This design was run with modified .lib files in place of the original ASAP7 PDK's. Gate delays, capacitances and power were changed (see the excerpt below), so these are not the results of the original ASAP7. The PDK's .lef, .gds and wire RC files are unchanged.

[src/rtl/vc_net_mem_adapter_mo_if.sv]
// Handshake bundle between a network terminal, the adapter and a pipelined memory.
// memreq payload is {type, addr, len, data}; memresp payload is {type, len, data}.
interface vc_net_mem_adapter_mo_if #(
    parameter int p_num_nodes = 4,
    parameter int p_addr_sz   = 8,
    parameter int p_data_sz   = 32
);
    localparam int c_sd         = $clog2(p_num_nodes);
    localparam int c_req_sz     = 1 + p_addr_sz + 2 + p_data_sz;
    localparam int c_resp_sz    = 1 + 2 + p_data_sz;
    localparam int c_netreq_sz  = c_req_sz + 2 * c_sd;
    localparam int c_netresp_sz = c_resp_sz + 2 * c_sd;

    logic [c_netreq_sz-1:0]  netout_msg;
    logic                    netout_val;
    logic                    netout_rdy;
    logic [c_req_sz-1:0]     memreq_msg;
    logic                    memreq_val;
    logic                    memreq_rdy;
    logic [c_resp_sz-1:0]    memresp_msg;
    logic                    memresp_val;
    logic                    memresp_rdy;
    logic [c_netresp_sz-1:0] netin_msg;
    logic                    netin_val;
    logic                    netin_rdy;

    // Adapter side
    modport slave (
        input  netout_msg, netout_val,
        output netout_rdy,
        output memreq_msg, memreq_val,
        input  memreq_rdy,
        input  memresp_msg, memresp_val,
        output memresp_rdy,
        output netin_msg, netin_val,
        input  netin_rdy
    );

    // Network/memory environment side
    modport master (
        output netout_msg, netout_val,
        input  netout_rdy,
        input  memreq_msg, memreq_val,
        output memreq_rdy,
        output memresp_msg, memresp_val,
        input  memresp_rdy,
        input  netin_msg, netin_val,
        output netin_rdy
    );
endinterface

[src/rtl/vc_net_mem_adapter_mo.sv]
// Network-to-memory adapter with multiple outstanding requests: headers of in-flight
// requests sit in an in-order tag FIFO and are swapped onto the matching responses.
module vc_net_mem_adapter_mo #(
    parameter int p_num_nodes       = 4,
    parameter int p_addr_sz         = 8,
    parameter int p_data_sz         = 32,
    parameter int p_max_outstanding = 4
) (
    input  logic                                   clk,
    input  logic                                   reset,
    vc_net_mem_adapter_mo_if.slave                 bus,
    output logic [$clog2(p_max_outstanding+1)-1:0] num_inflight,
    output logic                                   err
);
    localparam int c_sd     = $clog2(p_num_nodes);
    localparam int c_req_sz = 1 + p_addr_sz + 2 + p_data_sz;
    localparam int c_tag_sz = 2 * c_sd;
    localparam int c_ptr_w  = (p_max_outstanding > 1) ? $clog2(p_max_outstanding) : 1;
    localparam int c_cnt_w  = $clog2(p_max_outstanding + 1);

    // Each entry holds {orig src, orig dest}, already in outgoing {dest, src} order.
    logic [c_tag_sz-1:0] tag_mem [p_max_outstanding];

    logic [c_ptr_w-1:0] wr_ptr_reg;
    logic [c_ptr_w-1:0] rd_ptr_reg;
    logic [c_cnt_w-1:0] count_reg;
    logic               err_reg;

    logic               full;
    logic               empty;
    logic               push;
    logic               pop;
    logic [c_sd-1:0]    req_dest;
    logic [c_sd-1:0]    req_src;
    logic [c_tag_sz-1:0] head_tag;

    function automatic logic [c_ptr_w-1:0] ptr_inc(input logic [c_ptr_w-1:0] ptr);
        return (ptr == c_ptr_w'(p_max_outstanding - 1)) ? '0 : ptr + 1'b1;
    endfunction

    assign req_dest = bus.netout_msg[c_req_sz+c_tag_sz-1 -: c_sd];
    assign req_src  = bus.netout_msg[c_req_sz+c_sd-1 -: c_sd];

    assign full  = (count_reg == c_cnt_w'(p_max_outstanding));
    assign empty = (count_reg == '0);

    // A full FIFO blocks a push even if a pop frees a slot in the same cycle.
    assign bus.memreq_msg = bus.netout_msg[c_req_sz-1:0];
    assign bus.memreq_val = bus.netout_val & ~full;
    assign bus.netout_rdy = bus.memreq_rdy & ~full;
    assign push           = bus.netout_val & bus.netout_rdy;

    // Stray responses (nothing outstanding) are always accepted and dropped.
    assign head_tag        = tag_mem[rd_ptr_reg];
    assign bus.netin_msg   = {head_tag, bus.memresp_msg};
    assign bus.netin_val   = bus.memresp_val & ~empty;
    assign bus.memresp_rdy = bus.netin_rdy | empty;
    assign pop             = bus.memresp_val & bus.netin_rdy & ~empty;

    // Storage is not reset: entries are only read while occupancy is nonzero.
    always_ff @(posedge clk) begin
        if (push) begin
            tag_mem[wr_ptr_reg] <= {req_src, req_dest};
        end
    end

    always_ff @(posedge clk) begin
        if (reset) begin
            wr_ptr_reg <= '0;
            rd_ptr_reg <= '0;
            count_reg  <= '0;
            err_reg    <= 1'b0;
        end else begin
            if (push) begin
                wr_ptr_reg <= ptr_inc(wr_ptr_reg);
            end
            if (pop) begin
                rd_ptr_reg <= ptr_inc(rd_ptr_reg);
            end
            case ({push, pop})
                2'b10:   count_reg <= count_reg + 1'b1;
                2'b01:   count_reg <= count_reg - 1'b1;
                default: count_reg <= count_reg;
            endcase
            if (bus.memresp_val && empty) begin
                err_reg <= 1'b1;
            end
        end
    end

    assign num_inflight = count_reg;
    assign err          = err_reg;
endmodule
[src/flat_wrapper.sv]
// flat-port wrapper written by rule: the top's interface ports become plain ports
module vc_net_mem_adapter_mo_flat 
#(
    parameter int p_num_nodes       = 4,
    parameter int p_addr_sz         = 8,
    parameter int p_data_sz         = 32,
    parameter int p_max_outstanding = 4
)
  (clk, reset, num_inflight, err, bus_netout_msg, bus_netout_val, bus_netout_rdy, bus_memreq_msg, bus_memreq_val, bus_memreq_rdy, bus_memresp_msg, bus_memresp_val, bus_memresp_rdy, bus_netin_msg, bus_netin_val, bus_netin_rdy);
  vc_net_mem_adapter_mo_if #(.p_num_nodes(p_num_nodes), .p_addr_sz(p_addr_sz), .p_data_sz(p_data_sz)) bus_i ();
  input  logic clk;
  input  logic reset;
  output logic [$clog2(p_max_outstanding+1)-1:0] num_inflight;
  output logic err;
  input wire logic [$bits(bus_i.netout_msg)-1:0] bus_netout_msg;
  input wire logic [$bits(bus_i.netout_val)-1:0] bus_netout_val;
  output wire logic [$bits(bus_i.netout_rdy)-1:0] bus_netout_rdy;
  output wire logic [$bits(bus_i.memreq_msg)-1:0] bus_memreq_msg;
  output wire logic [$bits(bus_i.memreq_val)-1:0] bus_memreq_val;
  input wire logic [$bits(bus_i.memreq_rdy)-1:0] bus_memreq_rdy;
  input wire logic [$bits(bus_i.memresp_msg)-1:0] bus_memresp_msg;
  input wire logic [$bits(bus_i.memresp_val)-1:0] bus_memresp_val;
  output wire logic [$bits(bus_i.memresp_rdy)-1:0] bus_memresp_rdy;
  output wire logic [$bits(bus_i.netin_msg)-1:0] bus_netin_msg;
  output wire logic [$bits(bus_i.netin_val)-1:0] bus_netin_val;
  input wire logic [$bits(bus_i.netin_rdy)-1:0] bus_netin_rdy;
  assign bus_i.netout_msg = bus_netout_msg;
  assign bus_i.netout_val = bus_netout_val;
  assign bus_netout_rdy = bus_i.netout_rdy;
  assign bus_memreq_msg = bus_i.memreq_msg;
  assign bus_memreq_val = bus_i.memreq_val;
  assign bus_i.memreq_rdy = bus_memreq_rdy;
  assign bus_i.memresp_msg = bus_memresp_msg;
  assign bus_i.memresp_val = bus_memresp_val;
  assign bus_memresp_rdy = bus_i.memresp_rdy;
  assign bus_netin_msg = bus_i.netin_msg;
  assign bus_netin_val = bus_i.netin_val;
  assign bus_i.netin_rdy = bus_netin_rdy;
  vc_net_mem_adapter_mo #(.p_num_nodes(p_num_nodes), .p_addr_sz(p_addr_sz), .p_data_sz(p_data_sz), .p_max_outstanding(p_max_outstanding)) u_core (.clk(clk), .reset(reset), .bus(bus_i), .num_inflight(num_inflight), .err(err));
endmodule
[config.mk]
export PLATFORM = asap7
export DESIGN_NAME = vc_net_mem_adapter_mo_flat
export DESIGN_NICKNAME = d
export VERILOG_FILES = /design/src/rtl/vc_net_mem_adapter_mo_if.sv /design/src/rtl/vc_net_mem_adapter_mo.sv /design/src/flat_wrapper.sv
export SDC_FILE = /design/constraint.sdc
export NUM_CORES = 1
export LEC_CHECK = 0
export BUFFER_PORTS_ARGS = -buffer_cell BUFx4_ASAP7_75t_R
export CAP_MARGIN = 20
export CORE_MARGIN = 2
export CORE_UTILIZATION = 31
export CORNER = TC
export DETAILED_ROUTE_END_ITERATION = 6
export MAX_ROUTING_LAYER = M5
export PLACE_DENSITY_LB_ADDON = 0.12
export SYNTH_ARGS = -nofsm -noshare
export SYNTH_HDL_FRONTEND = slang
export SYNTH_SLANG_ARGS = --single-unit
export TC_NLDM_LIB_FILES = /design/modified/asap7sc7p5t_AO_RVT_TT_nldm_211120.lib /design/modified/asap7sc7p5t_INVBUF_RVT_TT_nldm_220122.lib /design/modified/asap7sc7p5t_OA_RVT_TT_nldm_211120.lib /design/modified/asap7sc7p5t_SIMPLE_RVT_TT_nldm_211120.lib /design/modified/asap7sc7p5t_SEQ_RVT_TT_nldm_220123.lib
[constraint.sdc]
# times in ps, capacitances in fF
create_clock -name clk -period 356 [get_ports clk]
set_input_delay 0 -clock clk [delete_from_list [all_inputs] [get_ports clk]]
set_output_delay 0 -clock clk [all_outputs]
set_load 2 [all_outputs]
[asap7_excerpts/config.mk]
# Excerpt of asap7/config.mk
# A value set with ?= is a default, which the design's own settings replace.
export DONT_USE_CELLS          = *x1p*_ASAP7* *xp*_ASAP7*
export DONT_USE_CELLS          += SDF* ICG*
export MIN_ROUTING_LAYER       ?= M2
export MIN_CLK_ROUTING_LAYER   ?= M4
export MAX_ROUTING_LAYER       ?= M7
[asap7_excerpts/tech.lef]
# Excerpt of asap7/lef/asap7_tech_1x_201209.lef
LAYER M2
  TYPE ROUTING ;
  DIRECTION HORIZONTAL ;
  WIDTH 0.018 ;
  PITCH 0.045 0.036 ;
END M2
LAYER M3
  TYPE ROUTING ;
  DIRECTION VERTICAL ;
  PITCH 0.036 ;
  WIDTH 0.018 ;
END M3
LAYER M4
  TYPE ROUTING ;
  DIRECTION HORIZONTAL ;
  PITCH 0.048 ;
  WIDTH 0.024 ;
END M4
LAYER M5
  TYPE ROUTING ;
  DIRECTION VERTICAL ;
  PITCH 0.048 ;
  WIDTH 0.024 ;
END M5
LAYER M6
  TYPE ROUTING ;
  DIRECTION HORIZONTAL ;
  PITCH 0.064 ;
  WIDTH 0.032 ;
END M6
LAYER M7
  TYPE ROUTING ;
  DIRECTION VERTICAL ;
  PITCH 0.064 ;
  WIDTH 0.032 ;
  TYPE ROUTING ;
  DIRECTION VERTICAL ;
END M7
# Excerpt of asap7/lef/asap7sc7p5t_28_R_1x_220121a.lef
SITE asap7sc7p5t
  CLASS CORE ;
  SIZE 0.054 BY 0.270 ;
END asap7sc7p5t
[asap7_excerpts/setRC.tcl]
# Excerpt of asap7/setRC.tcl
# Resistance in kohm and capacitance in fF, per um of wire. Final timing uses extracted values instead.
set_layer_rc -layer M2 -resistance 4.62311E-02 -capacitance 1.84542E-01
set_layer_rc -layer M3 -resistance 3.63251E-02 -capacitance 1.53955E-01
set_layer_rc -layer M4 -resistance 2.03083E-02 -capacitance 1.89434E-01
set_layer_rc -layer M5 -resistance 1.93005E-02 -capacitance 1.71593E-01
set_layer_rc -layer M6 -resistance 1.18619E-02 -capacitance 1.76146E-01
set_layer_rc -layer M7 -resistance 1.25311E-02 -capacitance 1.47030E-01
set_wire_rc -signal -resistance 3.23151E-02 -capacitance 1.73323E-01
set_wire_rc -clock -resistance 5.13971E-02 -capacitance 1.44549E-01
[asap7_excerpts/modified/cells.lib]
/* modified .lib: these are not the original PDK's values */
/* An excerpt, not the whole library; the values are the modified ones that the flow read. It holds,
   for a selection of cell families, the type with the most instances after synthesis of the first
   run. It also covers part of the worst setup path after layout of the first run. Delay tables are
   given for some arcs of that path, cut to the rows and columns near its slews and loads. Where
   several tables fit an arc's edges, the slowest sets its delay; tables that set no delay on this
   path are left out. The other tables are samples, cut to their first index points. All files have
   the units and conditions of the first. Other cells, attributes and tables are omitted. */
/* /design/modified/asap7sc7p5t_AO_RVT_TT_nldm_211120.lib (modified) */
library (asap7sc7p5t_AO_RVT_TT_nldm_211120) {
  delay_model : table_lookup;
  capacitive_load_unit (1,ff);
  leakage_power_unit : "1pW";
  time_unit : "1ps";
  voltage_unit : "1V";
  nom_voltage : 0.7;
  lu_table_template (delay_template_7x7_x1) {
    variable_1 : input_net_transition;
    variable_2 : total_output_net_capacitance;
  }
  power_lut_template (power_template_7x7_x1) {
    variable_1 : input_transition_time;
    variable_2 : total_output_net_capacitance;
  }
  cell (AO21x1_ASAP7_75t_R) {
    area : 0.08748;
    leakage_power () {
      value : 129.826;
    }
    pin (Y) {
      direction : output;
      function : "(A1 * A2) + (B)";
      max_capacitance : 46.08;
      timing () {
        related_pin : "B";
        timing_sense : positive_unate;
        timing_type : combinational;
        when : "(!A1 * A2)";
        cell_fall (delay_template_7x7_x1) {
          index_1 ("10, 20");
          index_2 ("0.72, 1.44");
          values ( \
            "20.5143, 23.3522", \
            "22.8942, 25.7132" \
          );
        }
      }
      internal_power () {
        related_pin : "B";
        when : "(!A1 * !A2)";
        rise_power (power_template_7x7_x1) {
          index_1 ("5, 10");
          index_2 ("0.72, 1.44");
          values ( \
            "0.114211, 0.118792", \
            "0.109511, 0.113833" \
          );
        }
      }
    }
    pin (A1) {
      direction : input;
      capacitance : 0.600507;
      rise_capacitance : 0.600507;
      fall_capacitance : 0.591277;
    }
    pin (A2) {
      direction : input;
      capacitance : 0.615622;
      rise_capacitance : 0.615622;
      fall_capacitance : 0.615179;
    }
    pin (B) {
      direction : input;
      capacitance : 0.616396;
      rise_capacitance : 0.609671;
      fall_capacitance : 0.616396;
    }
  }
}
/* /design/modified/asap7sc7p5t_INVBUF_RVT_TT_nldm_220122.lib (modified) */
library (asap7sc7p5t_INVBUF_RVT_TT_nldm_211120) {
  lu_table_template (delay_template_7x7_x1) {
    variable_1 : input_net_transition;
    variable_2 : total_output_net_capacitance;
  }
  power_lut_template (power_template_7x7_x1) {
    variable_1 : input_transition_time;
    variable_2 : total_output_net_capacitance;
  }
  cell (BUFx2_ASAP7_75t_R) {
    area : 0.0729;
    leakage_power () {
      value : 120.055;
    }
    pin (Y) {
      direction : output;
      function : "A";
      max_capacitance : 92.16;
      internal_power () {
        related_pin : "A";
        rise_power (power_template_7x7_x1) {
          index_1 ("5, 10");
          index_2 ("1.44, 2.88, 5.76");
          values ( \
            "0.326731, 0.342356, 0.356465", \
            "0.319878, 0.334206, 0.350184" \
          );
        }
      }
    }
    pin (A) {
      direction : input;
      capacitance : 0.705248;
      rise_capacitance : 0.705248;
      fall_capacitance : 0.705184;
    }
  }
  cell (BUFx4_ASAP7_75t_R) {
    area : 0.10206;
    pin (Y) {
      direction : output;
      function : "A";
      max_capacitance : 184.32;
      timing () {
        related_pin : "A";
        timing_sense : positive_unate;
        timing_type : combinational;
        cell_fall (delay_template_7x7_x1) {
          index_1 ("5, 10, 20");
          index_2 ("2.88, 5.76, 11.52");
          values ( \
            "32.7929, 37.3509, 44.7739", \
            "34.8676, 39.3991, 46.8234", \
            "39.3406, 43.8877, 51.3155" \
          );
        }
      }
    }
    pin (A) {
      direction : input;
      capacitance : 0.711151;
      rise_capacitance : 0.711151;
      fall_capacitance : 0.710944;
    }
  }
  cell (INVx1_ASAP7_75t_R) {
    area : 0.04374;
    leakage_power () {
      value : 50.1356;
    }
    pin (Y) {
      direction : output;
      function : "!A";
      max_capacitance : 46.08;
      timing () {
        related_pin : "A";
        timing_sense : negative_unate;
        timing_type : combinational;
        cell_rise (delay_template_7x7_x1) {
          index_1 ("5, 10, 20");
          index_2 ("0.72, 1.44");
          values ( \
            "8.21951, 11.7111", \
            "10.3522, 13.8229", \
            "13.7959, 18.1696" \
          );
        }
      }
    }
    pin (A) {
      direction : input;
      capacitance : 0.607529;
      rise_capacitance : 0.607529;
      fall_capacitance : 0.607254;
    }
  }
}
/* /design/modified/asap7sc7p5t_OA_RVT_TT_nldm_211120.lib (modified) */
library (asap7sc7p5t_OA_RVT_TT_nldm_211120) {
  lu_table_template (delay_template_7x7_x1) {
    variable_1 : input_net_transition;
    variable_2 : total_output_net_capacitance;
  }
  cell (OA211x2_ASAP7_75t_R) {
    area : 0.11664;
    pin (Y) {
      direction : output;
      function : "(A1 * B * C) + (A2 * B * C)";
      max_capacitance : 92.16;
      timing () {
        related_pin : "B";
        timing_sense : positive_unate;
        timing_type : combinational;
        when : "(A1 * A2 * C)";
        cell_fall (delay_template_7x7_x1) {
          index_1 ("5, 10");
          index_2 ("1.44, 2.88, 5.76");
          values ( \
            "47.7224, 53.1748, 61.917", \
            "50.0961, 55.5942, 64.2849" \
          );
        }
      }
    }
    pin (A1) {
      direction : input;
      capacitance : 0.673567;
      rise_capacitance : 0.66671;
      fall_capacitance : 0.673567;
    }
    pin (A2) {
      direction : input;
      capacitance : 0.713333;
      rise_capacitance : 0.712978;
      fall_capacitance : 0.713333;
    }
    pin (B) {
      direction : input;
      capacitance : 0.543461;
      rise_capacitance : 0.543461;
      fall_capacitance : 0.534818;
    }
    pin (C) {
      direction : input;
      capacitance : 0.558147;
      rise_capacitance : 0.558147;
      fall_capacitance : 0.546281;
    }
  }
  cell (OA21x2_ASAP7_75t_R) {
    area : 0.10206;
    leakage_power () {
      value : 88.911;
    }
    pin (Y) {
      direction : output;
      function : "(A1 * B) + (A2 * B)";
      max_capacitance : 92.16;
    }
    pin (A1) {
      direction : input;
      capacitance : 0.765464;
      rise_capacitance : 0.75506;
      fall_capacitance : 0.765464;
    }
    pin (A2) {
      direction : input;
      capacitance : 0.80715;
      rise_capacitance : 0.805815;
      fall_capacitance : 0.80715;
    }
    pin (B) {
      direction : input;
      capacitance : 0.790263;
      rise_capacitance : 0.790263;
      fall_capacitance : 0.779853;
    }
  }
}
/* /design/modified/asap7sc7p5t_SIMPLE_RVT_TT_nldm_211120.lib (modified) */
library (asap7sc7p5t_SIMPLE_RVT_TT_nldm_211120) {
  lu_table_template (delay_template_7x7_x1) {
    variable_1 : input_net_transition;
    variable_2 : total_output_net_capacitance;
  }
  cell (AND3x1_ASAP7_75t_R) {
    area : 0.08748;
    leakage_power () {
      value : 75.57;
    }
    pin (Y) {
      direction : output;
      function : "(A * B * C)";
      max_capacitance : 46.08;
      timing () {
        related_pin : "A";
        timing_sense : positive_unate;
        timing_type : combinational;
        cell_rise (delay_template_7x7_x1) {
          index_1 ("5, 10");
          index_2 ("0.72, 1.44");
          values ( \
            "28.6932, 33.6481", \
            "30.3907, 35.4076" \
          );
        }
      }
    }
    pin (A) {
      direction : input;
      capacitance : 0.831555;
      rise_capacitance : 0.830634;
      fall_capacitance : 0.831555;
    }
    pin (B) {
      direction : input;
      capacitance : 0.779751;
      rise_capacitance : 0.779751;
      fall_capacitance : 0.762952;
    }
    pin (C) {
      direction : input;
      capacitance : 0.778729;
      rise_capacitance : 0.778729;
      fall_capacitance : 0.760381;
    }
  }
  cell (NAND2x1_ASAP7_75t_R) {
    area : 0.08748;
    leakage_power () {
      value : 69.339;
    }
    pin (Y) {
      direction : output;
      function : "(!A) + (!B)";
      max_capacitance : 46.08;
      timing () {
        related_pin : "B";
        timing_sense : negative_unate;
        timing_type : combinational;
        cell_fall (delay_template_7x7_x1) {
          index_1 ("10, 20");
          index_2 ("0.72, 1.44");
          values ( \
            "6.51498, 8.2196", \
            "8.17264, 10.487" \
          );
        }
      }
    }
    pin (A) {
      direction : input;
      capacitance : 1.00008;
      rise_capacitance : 1.00008;
      fall_capacitance : 0.963511;
    }
    pin (B) {
      direction : input;
      capacitance : 1.00023;
      rise_capacitance : 0.998731;
      fall_capacitance : 1.00023;
    }
  }
  cell (NOR2x1_ASAP7_75t_R) {
    area : 0.08748;
    leakage_power () {
      value : 75.4978;
    }
    pin (Y) {
      direction : output;
      function : "(!A * !B)";
      max_capacitance : 46.08;
      timing () {
        related_pin : "A";
        timing_sense : negative_unate;
        timing_type : combinational;
        cell_rise (delay_template_7x7_x1) {
          index_1 ("5, 10");
          index_2 ("0.72, 1.44");
          values ( \
            "7.12204, 9.27502", \
            "8.27587, 10.4459" \
          );
        }
      }
    }
    pin (A) {
      direction : input;
      capacitance : 0.941278;
      rise_capacitance : 0.905918;
      fall_capacitance : 0.941278;
    }
    pin (B) {
      direction : input;
      capacitance : 0.956149;
      rise_capacitance : 0.956149;
      fall_capacitance : 0.953827;
    }
  }
  cell (OR4x1_ASAP7_75t_R) {
    area : 0.10206;
    leakage_power () {
      value : 87.0504;
    }
    pin (Y) {
      direction : output;
      function : "(A) + (B) + (C) + (D)";
      max_capacitance : 46.08;
      timing () {
        related_pin : "A";
        timing_sense : positive_unate;
        timing_type : combinational;
        cell_rise (delay_template_7x7_x1) {
          index_1 ("5, 10, 20");
          index_2 ("0.72, 1.44, 2.88");
          values ( \
            "18.4902, 22.6902, 30.6677", \
            "20.8122, 24.9924, 32.9773", \
            "24.8056, 28.9882, 36.9836" \
          );
        }
      }
    }
    pin (A) {
      direction : input;
      capacitance : 0.85253;
      rise_capacitance : 0.85253;
      fall_capacitance : 0.847272;
    }
    pin (B) {
      direction : input;
      capacitance : 0.789153;
      rise_capacitance : 0.773736;
      fall_capacitance : 0.789153;
    }
    pin (C) {
      direction : input;
      capacitance : 0.783321;
      rise_capacitance : 0.767951;
      fall_capacitance : 0.783321;
    }
    pin (D) {
      direction : input;
      capacitance : 0.811142;
      rise_capacitance : 0.793353;
      fall_capacitance : 0.811142;
    }
  }
  cell (XNOR2x2_ASAP7_75t_R) {
    area : 0.16038;
    leakage_power () {
      value : 170.307;
    }
    pin (Y) {
      direction : output;
      function : "(A * B) + (!A * !B)";
      max_capacitance : 92.16;
      timing () {
        related_pin : "A";
        timing_sense : positive_unate;
        timing_type : combinational;
        when : "B";
        cell_rise (delay_template_7x7_x1) {
          index_1 ("5, 10, 20");
          index_2 ("1.44, 2.88");
          values ( \
            "22.3441, 26.115", \
            "23.5222, 27.2926", \
            "25.8161, 29.574" \
          );
        }
      }
    }
    pin (A) {
      direction : input;
      capacitance : 1.38117;
      rise_capacitance : 1.37512;
      fall_capacitance : 1.38117;
    }
    pin (B) {
      direction : input;
      capacitance : 1.33529;
      rise_capacitance : 1.33529;
      fall_capacitance : 1.18679;
    }
  }
}
/* /design/modified/asap7sc7p5t_SEQ_RVT_TT_nldm_220123.lib (modified) */
library (asap7sc7p5t_SEQ_RVT_TT_nldm_220123) {
  lu_table_template (delay_template_7x7) {
    variable_1 : input_net_transition;
    variable_2 : total_output_net_capacitance;
  }
  power_lut_template (passive_power_template_7x1) {
    variable_1 : input_transition_time;
  }
  cell (DFFHQNx1_ASAP7_75t_R) {
    area : 0.2916;
    leakage_power () {
      value : 218.25;
    }
    pin (QN) {
      direction : output;
      function : "IQN";
      max_capacitance : 46.08;
    }
    pin (CLK) {
      direction : input;
      capacitance : 0.636146;
      rise_capacitance : 0.635786;
      fall_capacitance : 0.636146;
      internal_power () {
        when : "(!D * !QN)";
        fall_power (passive_power_template_7x1) {
          index_1 ("5, 10");
          values ( \
            "0.918139, 0.912648" \
          );
        }
      }
    }
    pin (D) {
      direction : input;
      capacitance : 0.748821;
      rise_capacitance : 0.748821;
      fall_capacitance : 0.744646;
    }
    ff (IQN,IQNN) {
      clocked_on : "CLK";
      next_state : "!D";
    }
  }
  cell (DFFHQNx2_ASAP7_75t_R) {
    area : 0.30618;
    pin (QN) {
      direction : output;
      function : "IQN";
      max_capacitance : 92.16;
      timing () {
        related_pin : "CLK";
        timing_sense : non_unate;
        timing_type : rising_edge;
        cell_rise (delay_template_7x7) {
          index_1 ("40, 80");
          index_2 ("5.76, 11.52");
          values ( \
            "99.7403, 117.827", \
            "109.231, 127.317" \
          );
        }
      }
    }
    pin (CLK) {
      direction : input;
      capacitance : 0.636311;
      rise_capacitance : 0.636311;
      fall_capacitance : 0.635851;
    }
    pin (D) {
      direction : input;
      capacitance : 0.749099;
      rise_capacitance : 0.749099;
      fall_capacitance : 0.744871;
    }
    ff (IQN,IQNN) {
      clocked_on : "CLK";
      next_state : "!D";
    }
  }
}
The following results are with the modified .lib, not the original.
# ---- Word level (Yosys, flattened, before mapping)
# Memory sizes are Yosys's and may differ from the RTL's. A register that Yosys moved wholly into a read port is not among the register bits.
# Cells that the tools add are included.
dict set report totals {
  out_inout_bits 90
  memories 1
  register_bits 8
  mem_bits_rw 16
  latch_bits 0
  rom_bits 0
  input_bits 88
  word_cells 33
}
dict set report op_classes {
  muxes 7
  add_sub_neg 4
  n_eq_ne 5
  mul 0
  bitwise_logic 9
  order_cmp 0
  reduce_logical 3
  shift 0
  n_div 0
}
# name depth word_bits rd rd_ports_with_merged_regs wr line
set memory_table {}
lappend memory_table {u_core.tag_mem 4 4 1 1 1 vc_net_mem_adapter_mo.sv:22} ;# logic [c_tag_sz-1:0] tag_mem [p_max_outstanding];
# cell n
set ops {}
lappend ops {{2-to-1 mux 2 bit} 4}
lappend ops {{AND 1 bit} 6}
lappend ops {{equality test 2 bit, second input constant} 3}
lappend ops {{one-hot mux 3 bit (2 select lines)} 1}
lappend ops {{adder 2 x 1 -> 2 bit, second input constant} 2}
lappend ops {{adder 3 x 1 -> 3 bit, second input constant} 1}
lappend ops {{equality test 3 bit, second input constant} 1}
lappend ops {{logical NOT 3 bit} 1}
lappend ops {{subtractor 3 x 1 -> 3 bit, second input constant} 1}
lappend ops {{equality test 2 x 1 -> 1 bit, second input constant} 1}
lappend ops {{2-to-1 mux 1 bit} 2}
lappend ops {{inverter 1 bit} 2}
lappend ops {{nonzero test 2 bit} 1}
lappend ops {{logical AND 1 bit} 1}
lappend ops {{OR 1 bit} 1}

# ---- Depth between registers and ports, before layout
# Gate-level depths: netlist of the first run.
dict set report logic_depth {
  word_depth 6
  ltp_mapped 5
  depth_no_buf 4
}

# ---- Least setup slack after synthesis of the first run
# Ideal clock, no wire load.
dict set report synth_timing {
  kind {register -> register}
  start {register u_core.count_reg[0] (netlist: u_core.num_inflight[0])}
  end {register (tool-made name)}
  setup_time_ps 25.9
  required_time_ps 330.1
  arrival_ps 294.8
  path_stages_with_launch 5
  path_buffers 0
  setup_slack_ps 35.3
  synth_period_minus_slack_ps 320.7
  cell_sequence {DFFHQNx1 AND3x4 OR3x2 XOR2x2 AND2x4}
}
# element line
set synth_lines {}
lappend synth_lines {{start: declaration} vc_net_mem_adapter_mo.sv:26} ;# logic [c_cnt_w-1:0] count_reg;
lappend synth_lines {{start signal: assignment} vc_net_mem_adapter_mo.sv:81} ;# 2'b10: count_reg <= count_reg + 1'b1;
lappend synth_lines {{start signal: assignment} vc_net_mem_adapter_mo.sv:82} ;# 2'b01: count_reg <= count_reg - 1'b1;
lappend synth_lines {{start signal: assignment} vc_net_mem_adapter_mo.sv:83} ;# default: count_reg <= count_reg;

# ---- Use of the excerpt's cells after synthesis of the first run
# cell_type n area_um2
set synth_cells_by_type {}
lappend synth_cells_by_type {BUFx2 82 5.978}
lappend synth_cells_by_type {DFFHQNx1 26 7.582}
lappend synth_cells_by_type {INVx1 19 0.831}
lappend synth_cells_by_type {AO21x1 17 1.487}
lappend synth_cells_by_type {AND3x1 14 1.225}
lappend synth_cells_by_type {OA21x2 12 1.225}
lappend synth_cells_by_type {NAND2x1 11 0.962}
lappend synth_cells_by_type {OA211x2 8 0.933}
lappend synth_cells_by_type {NOR2x1 6 0.525}
lappend synth_cells_by_type {OR4x1 5 0.510}
lappend synth_cells_by_type {XNOR2x2 1 0.160}
lappend synth_cells_by_type {{other types (15)} 25 2.858}
lappend synth_cells_by_type {{all cells} 226 24.276}

# ---- Cell delays on the worst setup path of the routed design of the first run
# Extracted parasitics: loads include the wires, and delays are computed at the effective capacitance, not at the whole load.
dict set report layout_path_start {
  kind {register -> output}
  launch_clk_at_ps 69.3
}
# cell_type pins edge_in_out input_wire_delay_ps in_slew_ps fanout load_cap_fF cell_delay_ps out_arrival_ps
set layout_arcs {}
lappend layout_arcs {DFFHQNx2 CLK->QN rise->rise 0.0 63.2 12 11.13 121.3 190.6}
lappend layout_arcs {BUFx3 A->Y rise->rise 1.8 83.4 1 1.09 40.6 233.0}
lappend layout_arcs {NAND2x1 B->Y rise->fall 0.1 13.2 1 0.64 6.8 239.9}
lappend layout_arcs {OA211x2 B->Y fall->fall 0.1 8.9 1 0.85 47.3 287.2}
lappend layout_arcs {AO21x1 B->Y fall->fall 0.1 18.7 1 0.74 22.6 310.0}
lappend layout_arcs {BUFx4 A->Y fall->fall 0.0 9.7 1 2.27 33.7 343.8}
dict set report layout_capture {
  arrival_ps 344.1
  required_time_ps 356.0
  setup_slack_ps 11.9
}

The following results are with the modified .lib, not the original.
==> results.json, run 1 <==
{
  "worst_setup_path_end_kind": "output port",
  "finalNetCount": 278,
  "drtIter0Drc": 11,
  "critPathTopFamily": "flip-flops",
  "routedWlPerCell_um": 1.72,
  "ys_warn_count": 1,
  "num_antenna_cells": 0,
  "p_comb_share_pct": 27.2,
  "dieArea_um2": 165,
  "clockRootBuffer": "BUFx2",
  "fin_ws_ps": 11.9,
  "largest_reg_flops": 16,
  "worst_pin_slew_ps": 94.8,
  "top_register": "u_core.tag_mem",
  "area_growth_pct": -0.782,
  "syn_nets": 314,
  "cts_max_level": 1,
  "mostFrequentLayoutCells": "DFFHQNx1 (25), BUFx4 (21), INVx1 (19), AO21x1 (17), BUFx2 (17)",
  "fin_skew_ps": 7.98,
  "grt.m2_usage_pct": 5.94,
  "ys_seq_elements": 26,
  "netlist_area_um2": 24.3,
  "peakVddDrop_mv": 2.60,
  "cts_inserted_buffers": 3,
  "required_ps": 356,
  "crit_chain": "BUFx3 -> NAND2x1 -> OA211x2 -> AO21x1 -> BUFx4",
  "drive_gt1_share_pct": 43.6,
  "clk_latency_ps": 71,
  "stdcell_area_um2": 24.1,
  "clkPwrFrac_pct": 15.4,
  "grt_overflow": 0,
  "path_buf_inv": 2,
  "path_class": "register to output port",
  "cts_tree": "done",
  "finalWirelength_um": 434,
  "post_dp_cell_area_um2": 22.6,
  "fmax_mhz": 2910,
  "cp_max_fo": 12,
  "setup_viol": 0,
  "post-route-util_pct": 31.9,
  "use_m3_pct": 5.63,
  "die_width_um": 12.8,
  "placeableCoreArea_um2": 75.6,
  "num_io_pins": 178,
  "seqPwrFrac_pct": 57.4,
  "grt_first_pass_wirelength_um": 673,
  "track_usage_pct": 4.11,
  "critical_path.startpoint_type": "register",
  "fin_setup_tns_ps": 0,
  "viasPerCell": 5.84,
  "vias": 1471,
  "cpMaxStageDelayCell": "DFFHQNx2",
  "port-buffer-count": 21,
  "dieHeight_um": 12.8,
  "gp_congestion": 0.580,
  "dr.pass1.iters": 2,
  "grt_busiest_layer": "M2",
  "yosys_most_used_dff": "DFFHQNx1",
  "hold_viol": 0,
  "critical-path-max-stage-delay_ps": 121,
  "power.total_mw": 0.309,
  "grt_use_m4_pct": 2.40,
  "netlist_instances": 226,
  "slew_violations": 0,
  "finalCritPeriodShare_pct": 96.6,
  "post-route-drc-count": 0,
  "yosysSeqAreaShare_pct": 31.2,
  "postSynthAreaPerCell_um2": 0.107,
  "clkTransAtPathRegs_ps": 63,
  "p_int_mw": 0.240,
  "p_switching_mw": 0.0692,
  "cp_data_arrival_time_ps": 344,
  "grt_max_degree": 14,
  "row_count": 32,
  "drv_cap": 0,
  "powerDensity_nw_per_um2": 12800,
  "fill_cells": 383,
  "clock_sinks": 26,
  "leakage_nw": 18.9,
  "ys_types": 26,
  "status": "finished clean",
  "clk_path_buf_depth": 2,
  "synthArstFlopShare_pct": 0,
  "min_period_ps": 344,
  "dp_hpwl_um": 341,
  "hold_path_class": "primary input to output port",
  "ant_nets": 0,
  "p_sw_share_pct": 22.4,
  "dp_slack_ps": 39.7,
  "final_common_cell": "DFFHQNx1",
  "relSlewSlack_pct": 70.4,
  "grt_pass1_vias": 1393,
  "initial_core_util_pct": 32.1
}
## routing by layer
metal  wire length (um)  part of all wire, %
M2                  157                   36
M3                  178                   41
M4                   55                   13
M5                   42                  9.7
M6                    0                    0
M7                    0                    0
## kinds of logic (layout without fill, tap and decap cells)
| kind of cell | Yosys count | count (layout) | synth area share (%) |
|---|---|---|---|
| simple gates | 51 | 51 | 20.6 |
| flops | 26 | 26 | 31.2 |
| xor+xnor | 2 | 2 | 1.32 |
| compound gates | 42 | 42 | 17.4 |
| buf+inv | 105 | 67 | 29.4 |
## metrics by stage
step / hold WS, ps / std cells
final: 0.0411 / 252
after global routing: 0.0183 / 252
after CTS: 0.0472 / 249
after detailed placement: 0.0472 / 232
after global placement: 0.0472 / 232
after floorplan: -7.66 / 226
## power by group through the flow
stage,Sequential (mW),Clock [mW],Combinational (mW)
after floorplan,0.183,0,0.0888
after global placement,0.184,0,0.0802
after detailed placement,0.184,0,0.0802
after CTS,0.178,0.0486,0.0848
after global routing,0.179,0.0508,0.0877
final,0.178,0.0476,0.0842
## synthesized netlist by cell type, types with 2 or more instances
library cell  count  area share [%]
AND3x1           14             5.0
AND2x4            3             1.8
AO21x1           17             6.1
AND4x1            2            0.84
OR2x2             3             1.1
INVx1            19             3.4
NAND2x1          11             4.0
DFFHQNx1         26              31
INVx2             2            0.48
AOI21x1           2            0.96
NOR2x1            6             2.2
OAI21x1           3             1.4
BUFx2            82              25
OA21x2           12             5.0
OR4x1             5             2.1
OA211x2           8             3.8
AND2x2            2            0.72
## final cells by class
cell class,count,area (um^2),share of cell area [%]
repair buffers,42,3.83,15.9
clock buffers,3,0.219,0.908
inverters,22,1.02,4.24
flip-flops and latches,26,7.60,31.5
multi-input cells,95,9.55,39.6
well taps,64,1.87,7.75
## timing repair
item | in CTS | in global routing
gates cloned | 0 | 0
setup buffers | 0 | 3
gates resized for setup | 1 | 0
hold buffers | 14 | 0
hold endpoints to repair | 19 | 0
endpoints found under the setup margin | 4 | 4
## worst paths after layout
path | to | start | cells after the start | slack (ps)
worst max-delay path | bus_netin_msg[36] | register | 5 | 12
worst min-delay path | bus_netin_msg[5] | bus_memresp_msg[5] | 0 | 0.04
worst max register to register | u_core.rd_ptr_reg[1]$_SDFFE_PP0P_ | u_core.num_inflight[0]$_SDFFE_PP0P_ | 4 | 29
worst min register to register | u_core.tag_mem[2][0]$_DFFE_PP_ | u_core.tag_mem[2][0]$_DFFE_PP_ | 2 | 78
Power figures use the tool's default switching activity.
==> run 2, diff against run 1 <==
--- a/config.mk
+++ b/config.mk
@@ -5,12 +5,13 @@
 export SDC_FILE = /design/constraint.sdc
 export NUM_CORES = 1
 export LEC_CHECK = 0
-export BUFFER_PORTS_ARGS = -buffer_cell BUFx4_ASAP7_75t_R
+export BUFFER_PORTS_ARGS = -buffer_cell BUFx2_ASAP7_75t_R
 export CAP_MARGIN = 20
-export CORE_MARGIN = 2
+export CORE_MARGIN = 1
 export CORE_UTILIZATION = 31
 export CORNER = TC
 export DETAILED_ROUTE_END_ITERATION = 6
+export GPL_ROUTABILITY_DRIVEN = 0
 export MAX_ROUTING_LAYER = M5
 export PLACE_DENSITY_LB_ADDON = 0.12
 export SYNTH_ARGS = -nofsm -noshare
The following results are with the modified .lib, not the original.
==> run 2 against run 1 <==
Effect of this change:
- final cell count grew 1.6%
- global-route usage is 1.4 points higher
- maximum frequency barely moved
- largest cell class unchanged
==> results.json, run 2 (synthesis results as in run 1) <==
{
  "post-route-drc-count": 0,
  "dr.pass1.iters": 2,
  "finalNetCount": 281,
  "dieHeight_um": 10.8,
  "grt_overflow": 0,
  "critPathTopFamily": "flip-flops",
  "powerDensity_nw_per_um2": 13400,
  "cts_tree": "done",
  "vias": 1514,
  "critical-path-max-stage-delay_ps": 125,
  "num_antenna_cells": 0,
  "worst_setup_path_end_kind": "output port",
  "num_io_pins": 178,
  "cts_inserted_buffers": 3,
  "ant_nets": 0,
  "top_register": "u_core.tag_mem",
  "hold_path_class": "primary input to output port",
  "grt_pass1_vias": 1472,
  "clk_latency_ps": 73,
  "whs_ps": 0.0401,
  "critical_path.startpoint_type": "register",
  "fin_skew_ps": 8.61,
  "cp_max_fo": 13,
  "setup_viol": 0,
  "dieArea_um2": 118,
  "crit_chain": "BUFx3 -> NAND2x1 -> OA211x2 -> AO21x1 -> BUFx2",
  "status": "finished clean",
  "ff2ff_path_depth": 4,
  "peakVddDrop_mv": 2.13,
  "finalWirelength_um": 421,
  "port-buffer-count": 21,
  "mostFrequentLayoutCells": "BUFx2 (42), DFFHQNx1 (25), INVx1 (19), AO21x1 (17), AND3x1 (14)",
  "fmax_mhz": 2910,
  "worstHoldStart": "bus_netout_msg[41]",
  "post-route-util_pct": 31.2,
  "r2r-end": "u_core.rd_ptr_reg[1]$_SDFFE_PP0P_",
  "rrSetupSlack_ps": 33,
  "relSlewSlack_pct": 67.9,
  "required_ps": 356,
  "drive_gt1_share_pct": 44.8,
  "final_common_cell": "BUFx2",
  "hold_end": "bus_memreq_msg[41]",
  "cpMaxStageDelayCell": "DFFHQNx2",
  "largest_reg_flops": 16,
  "r2r-start": "u_core.num_inflight[1]$_SDFFE_PP0P_",
  "path_class": "register to output port",
  "initial_core_util_pct": 31.9,
  "die_width_um": 10.8,
  "routedWlPerCell_um": 1.64,
  "track_usage_pct": 5.55,
  "worst_pin_slew_ps": 103,
  "rsz0062_at_grt": "no",
  "drv_cap": 0,
  "leakage_nw": 17.8,
  "cts_max_level": 1,
  "dp_hpwl_um": 319,
  "cp_data_arrival_time_ps": 344,
  "slew_violations": 0,
  "clockRootBuffer": "BUFx2",
  "hold_path_depth": 0,
  "hold_viol": 0,
  "grt_first_pass_wirelength_um": 660,
  "placeableCoreArea_um2": 76.0,
  "row_count": 32,
  "drtIter0Drc": 13,
  "min_period_ps": 344,
  "finalCritPeriodShare_pct": 96.6,
  "clock_sinks": 26,
  "area_growth_pct": -2.22,
  "viasPerCell": 5.91,
  "fin_setup_tns_ps": 0,
  "path_buf_inv": 2,
  "clk_path_buf_depth": 2,
  "clkTransAtPathRegs_ps": 68,
  "fill_cells": 394,
  "grt_max_degree": 15
}
-- run 2: cell count changes in the layout (fill, tap and decap cells not counted) --
cell	previous run	this run
BUFx4	21	0
BUFx2	17	42
BUFx6f	1	0
BUFx4f	0	1
-- run 2: cell type report --
type	instances	area (um^2)	share of cell area, %
clock buffers	4	0.335	1.41
well taps	64	1.87	7.86
multi-input cells	95	9.55	40.2
flip-flops and latches	26	7.60	32.0
repair buffers	45	3.37	14.2
inverters	22	1.02	4.30
-- run 2: worst max-delay path by stage --
stage	end	slack, ps	cells after the start
floorplan	register	35	4
detailed placement	register	38	4
global route	bus_netin_msg[35]	0.4	5
CTS	bus_netin_msg[38]	8	5
global placement	u_core.rd_ptr_reg[1]$_SDFFE_PP0P_	42	4
finish	bus_netin_msg[35]	12	5
-- run 2: timing repair --
action,4_1_cts,5_1_grt
setup buffers,0,2
hold endpoints to repair,24,0
hold buffers,18,0
endpoints found under the setup margin,3,3
resized for setup,1,0
-- run 2: where the power goes --
group	leakage, nW	internal [mW]	total (mW)	switching (mW)
Combinational	11.9	0.0514	0.0818	0.0304
Clock	0.300	0.0262	0.0595	0.0333
Sequential	5.60	0.169	0.178	0.00856
Total	17.8	0.247	0.319	0.0723
-- run 2: stage by stage --
stage | cell area (um^2) | power (mW) | cells | setup slack (ps)
3_5_place_dp | 21.9 | 0.257 | 232 | 38.0
3_3_place_gp | 21.9 | 0.257 | 232 | 41.6
2_1_floorplan | 24.3 | 0.272 | 226 | 35.3
6_report | 23.7 | 0.319 | 256 | 12.2
4_1_cts | 23.6 | 0.321 | 254 | 7.93
5_1_grt | 23.7 | 0.327 | 256 | 0.412
-- run 2: per-layer routing --
layer	up-vias	wire [um]	global-route usage, %
M7	-	0	-
M6	0	0	-
M5	0	33	1.81
M4	171	39	2.11
M3	48	184	8.38
M2	709	164	8.59
M1	586	-	-
==> run 3, diff against run 2 <==
--- a/config.mk
+++ b/config.mk
@@ -10,6 +10,7 @@
 export CORE_MARGIN = 1
 export CORE_UTILIZATION = 31
 export CORNER = TC
+export CTS_BUF_LIST = BUFx4_ASAP7_75t_R BUFx8_ASAP7_75t_R
 export DETAILED_ROUTE_END_ITERATION = 6
 export GPL_ROUTABILITY_DRIVEN = 0
 export MAX_ROUTING_LAYER = M5
The following results are with the modified .lib, not the original.
==> run 3 against run 2 <==
Effect of this change:
- sequential power about the same
- clock skew is 3.7 ps lower
- first-iteration DRC count increased by 31%
- combinational power about the same
- maximum frequency increased by 1.3%
- non-clock buffer count down 2
- power rose by 1.0%
- sequential share of layout area is 0.20 points higher
- setup slack better by 4.5 ps
- worst hold slack is the same
- largest power group unchanged
==> results.json, run 3 (synthesis results as in run 1) <==
{
  "setup_viol": 0,
  "p_int_mw": 0.250,
  "drive_gt1_share_pct": 44.2,
  "clockRootBuffer": "BUFx4",
  "top_register": "u_core.tag_mem",
  "finalNetCount": 279,
  "final_common_cell": "BUFx2",
  "grt_overflow": 0,
  "post-route-util_pct": 31.0,
  "p_comb_share_pct": 25.4,
  "hold_path_class": "primary input to output port",
  "worst_setup_path_end_kind": "output port",
  "dieArea_um2": 118,
  "finalNonFillerCells": 254,
  "dp_hpwl_um": 319,
  "largest_reg_flops": 16,
  "clkTransAtPathRegs_ps": 40,
  "power.total_mw": 0.322,
  "fin_skew_ps": 4.95,
  "cts_inserted_buffers": 3,
  "routedWlPerCell_um": 1.65,
  "status": "finished clean",
  "rsz0062_at_grt": "no",
  "fmax_mhz": 2950,
  "required_ps": 356,
  "cts_max_level": 1,
  "slew_violations": 0,
  "relSlewSlack_pct": 67.9,
  "post-route-drc-count": 0,
  "viasPerCell": 5.93,
  "powerDensity_nw_per_um2": 13700,
  "grt_first_pass_wirelength_um": 660,
  "peakVddDrop_mv": 3.00,
  "track_usage_pct": 5.55,
  "drv_cap": 0,
  "num_antenna_cells": 0,
  "path_class": "register to output port",
  "die_width_um": 10.8,
  "p_switching_mw": 0.0721,
  "cp_data_arrival_time_ps": 339,
  "grt_max_degree": 15,
  "p_sw_share_pct": 22.4,
  "cp_max_fo": 14,
  "finalCritPeriodShare_pct": 95.3,
  "cts_tree": "done",
  "min_period_ps": 339,
  "fin_setup_tns_ps": 0,
  "hold_viol": 0,
  "worst_pin_slew_ps": 103,
  "dr.pass1.iters": 2,
  "port-buffer-count": 21,
  "drtIter0Drc": 17,
  "finalWirelength_um": 419,
  "clkPwrFrac_pct": 19.6,
  "initial_core_util_pct": 31.9,
  "area_growth_pct": -2.82,
  "vias": 1505,
  "mostFrequentLayoutCells": "BUFx2 (39), DFFHQNx1 (25), INVx1 (19), AO21x1 (17), AND3x1 (14)",
  "dp.cells": 232,
  "clk_latency_ps": 73,
  "clk_path_buf_depth": 2,
  "dieHeight_um": 10.8,
  "row_count": 32,
  "grt_pass1_vias": 1472,
  "seqPwrFrac_pct": 55.0,
  "clock_sinks": 26,
  "placeableCoreArea_um2": 76.0,
  "critical_path.startpoint_type": "register",
  "ant_nets": 0,
  "num_io_pins": 178,
  "leakage_nw": 17.5
}
==> run 3: cell count changes in the layout (fill, tap and decap cells not counted), sizes merged <==
cell and delta:
BUF -3, INV +1
==> run 3: what timing repair did <==
action | 4_1_cts | 5_1_grt
hold buffers | 18 | 0
endpoints found under the setup margin | 3 | 0
gates resized for setup | 1 | 0
setup buffers | 0 | 0
endpoints found under the hold margin | 21 | 0
==> run 3: final timing paths <==
check                                      startpoint                                end  slack [ps]  depth (start not counted)
hold reg to reg        u_core.tag_mem[2][0]$_DFFE_PP_     u_core.tag_mem[2][0]$_DFFE_PP_          78                          2
setup / recovery                             register                  bus_netin_msg[38]          17                          5
setup reg to reg  u_core.num_inflight[0]$_SDFFE_PP0P_  u_core.rd_ptr_reg[1]$_SDFFE_PP0P_          39                          4
hold / removal                     bus_netout_msg[41]                 bus_memreq_msg[41]        0.04                          0
==> run 3: stage by stage <==
step | cell area [um^2] | setup WS, ps | hold WS, ps
after floorplan | 24.3 | 35.3 | -7.66
after global placement | 21.9 | 41.6 | 0.0472
after detailed placement | 21.9 | 38.0 | 0.0472
after CTS | 23.6 | 14.9 | 0.0472
after global routing | 23.6 | 5.46 | 0.0147
final | 23.6 | 16.7 | 0.0401
==> run 3: area by class of cell <==
class                           count  area (um^2)
Inverter                           22         1.02
Tap cell                           64         1.87
Clock buffer                        3        0.306
Clock inverter                      1       0.0583
Fill cell                         392         52.5
Sequential cell                    26         7.60
Timing Repair Buffer               43         3.19
Multi-Input combinational cell     95         9.55
==> run 3: routing by layer <==
layer	track usage (%)	vias to the layer above	wire (um)	share of wire, %
M1	-	582	-	-
M2	8.59	704	163	39
M3	8.38	48	184	44
M4	2.11	171	38	9.1
M5	1.81	0	33	7.9
M6	-	0	0	0
M7	-	-	0	0
==> run 3: critical path: stages, from the launching register on <==
cell	delay (ps)
DFFHQNx2	125
BUFx3	51
NAND2x1	11
OA21x2	31
AO21x1	19
BUFx2	26
==> run 3: power by group through the flow <==
stage	Clock, mW	Sequential [mW]	Combinational, mW
4_1_cts	0.0644	0.178	0.0823
2_1_floorplan	0	0.183	0.0888
6_report	0.0632	0.177	0.0818
5_1_grt	0.0666	0.178	0.0851
3_5_place_dp	0	0.184	0.0732
3_3_place_gp	0	0.184	0.0731
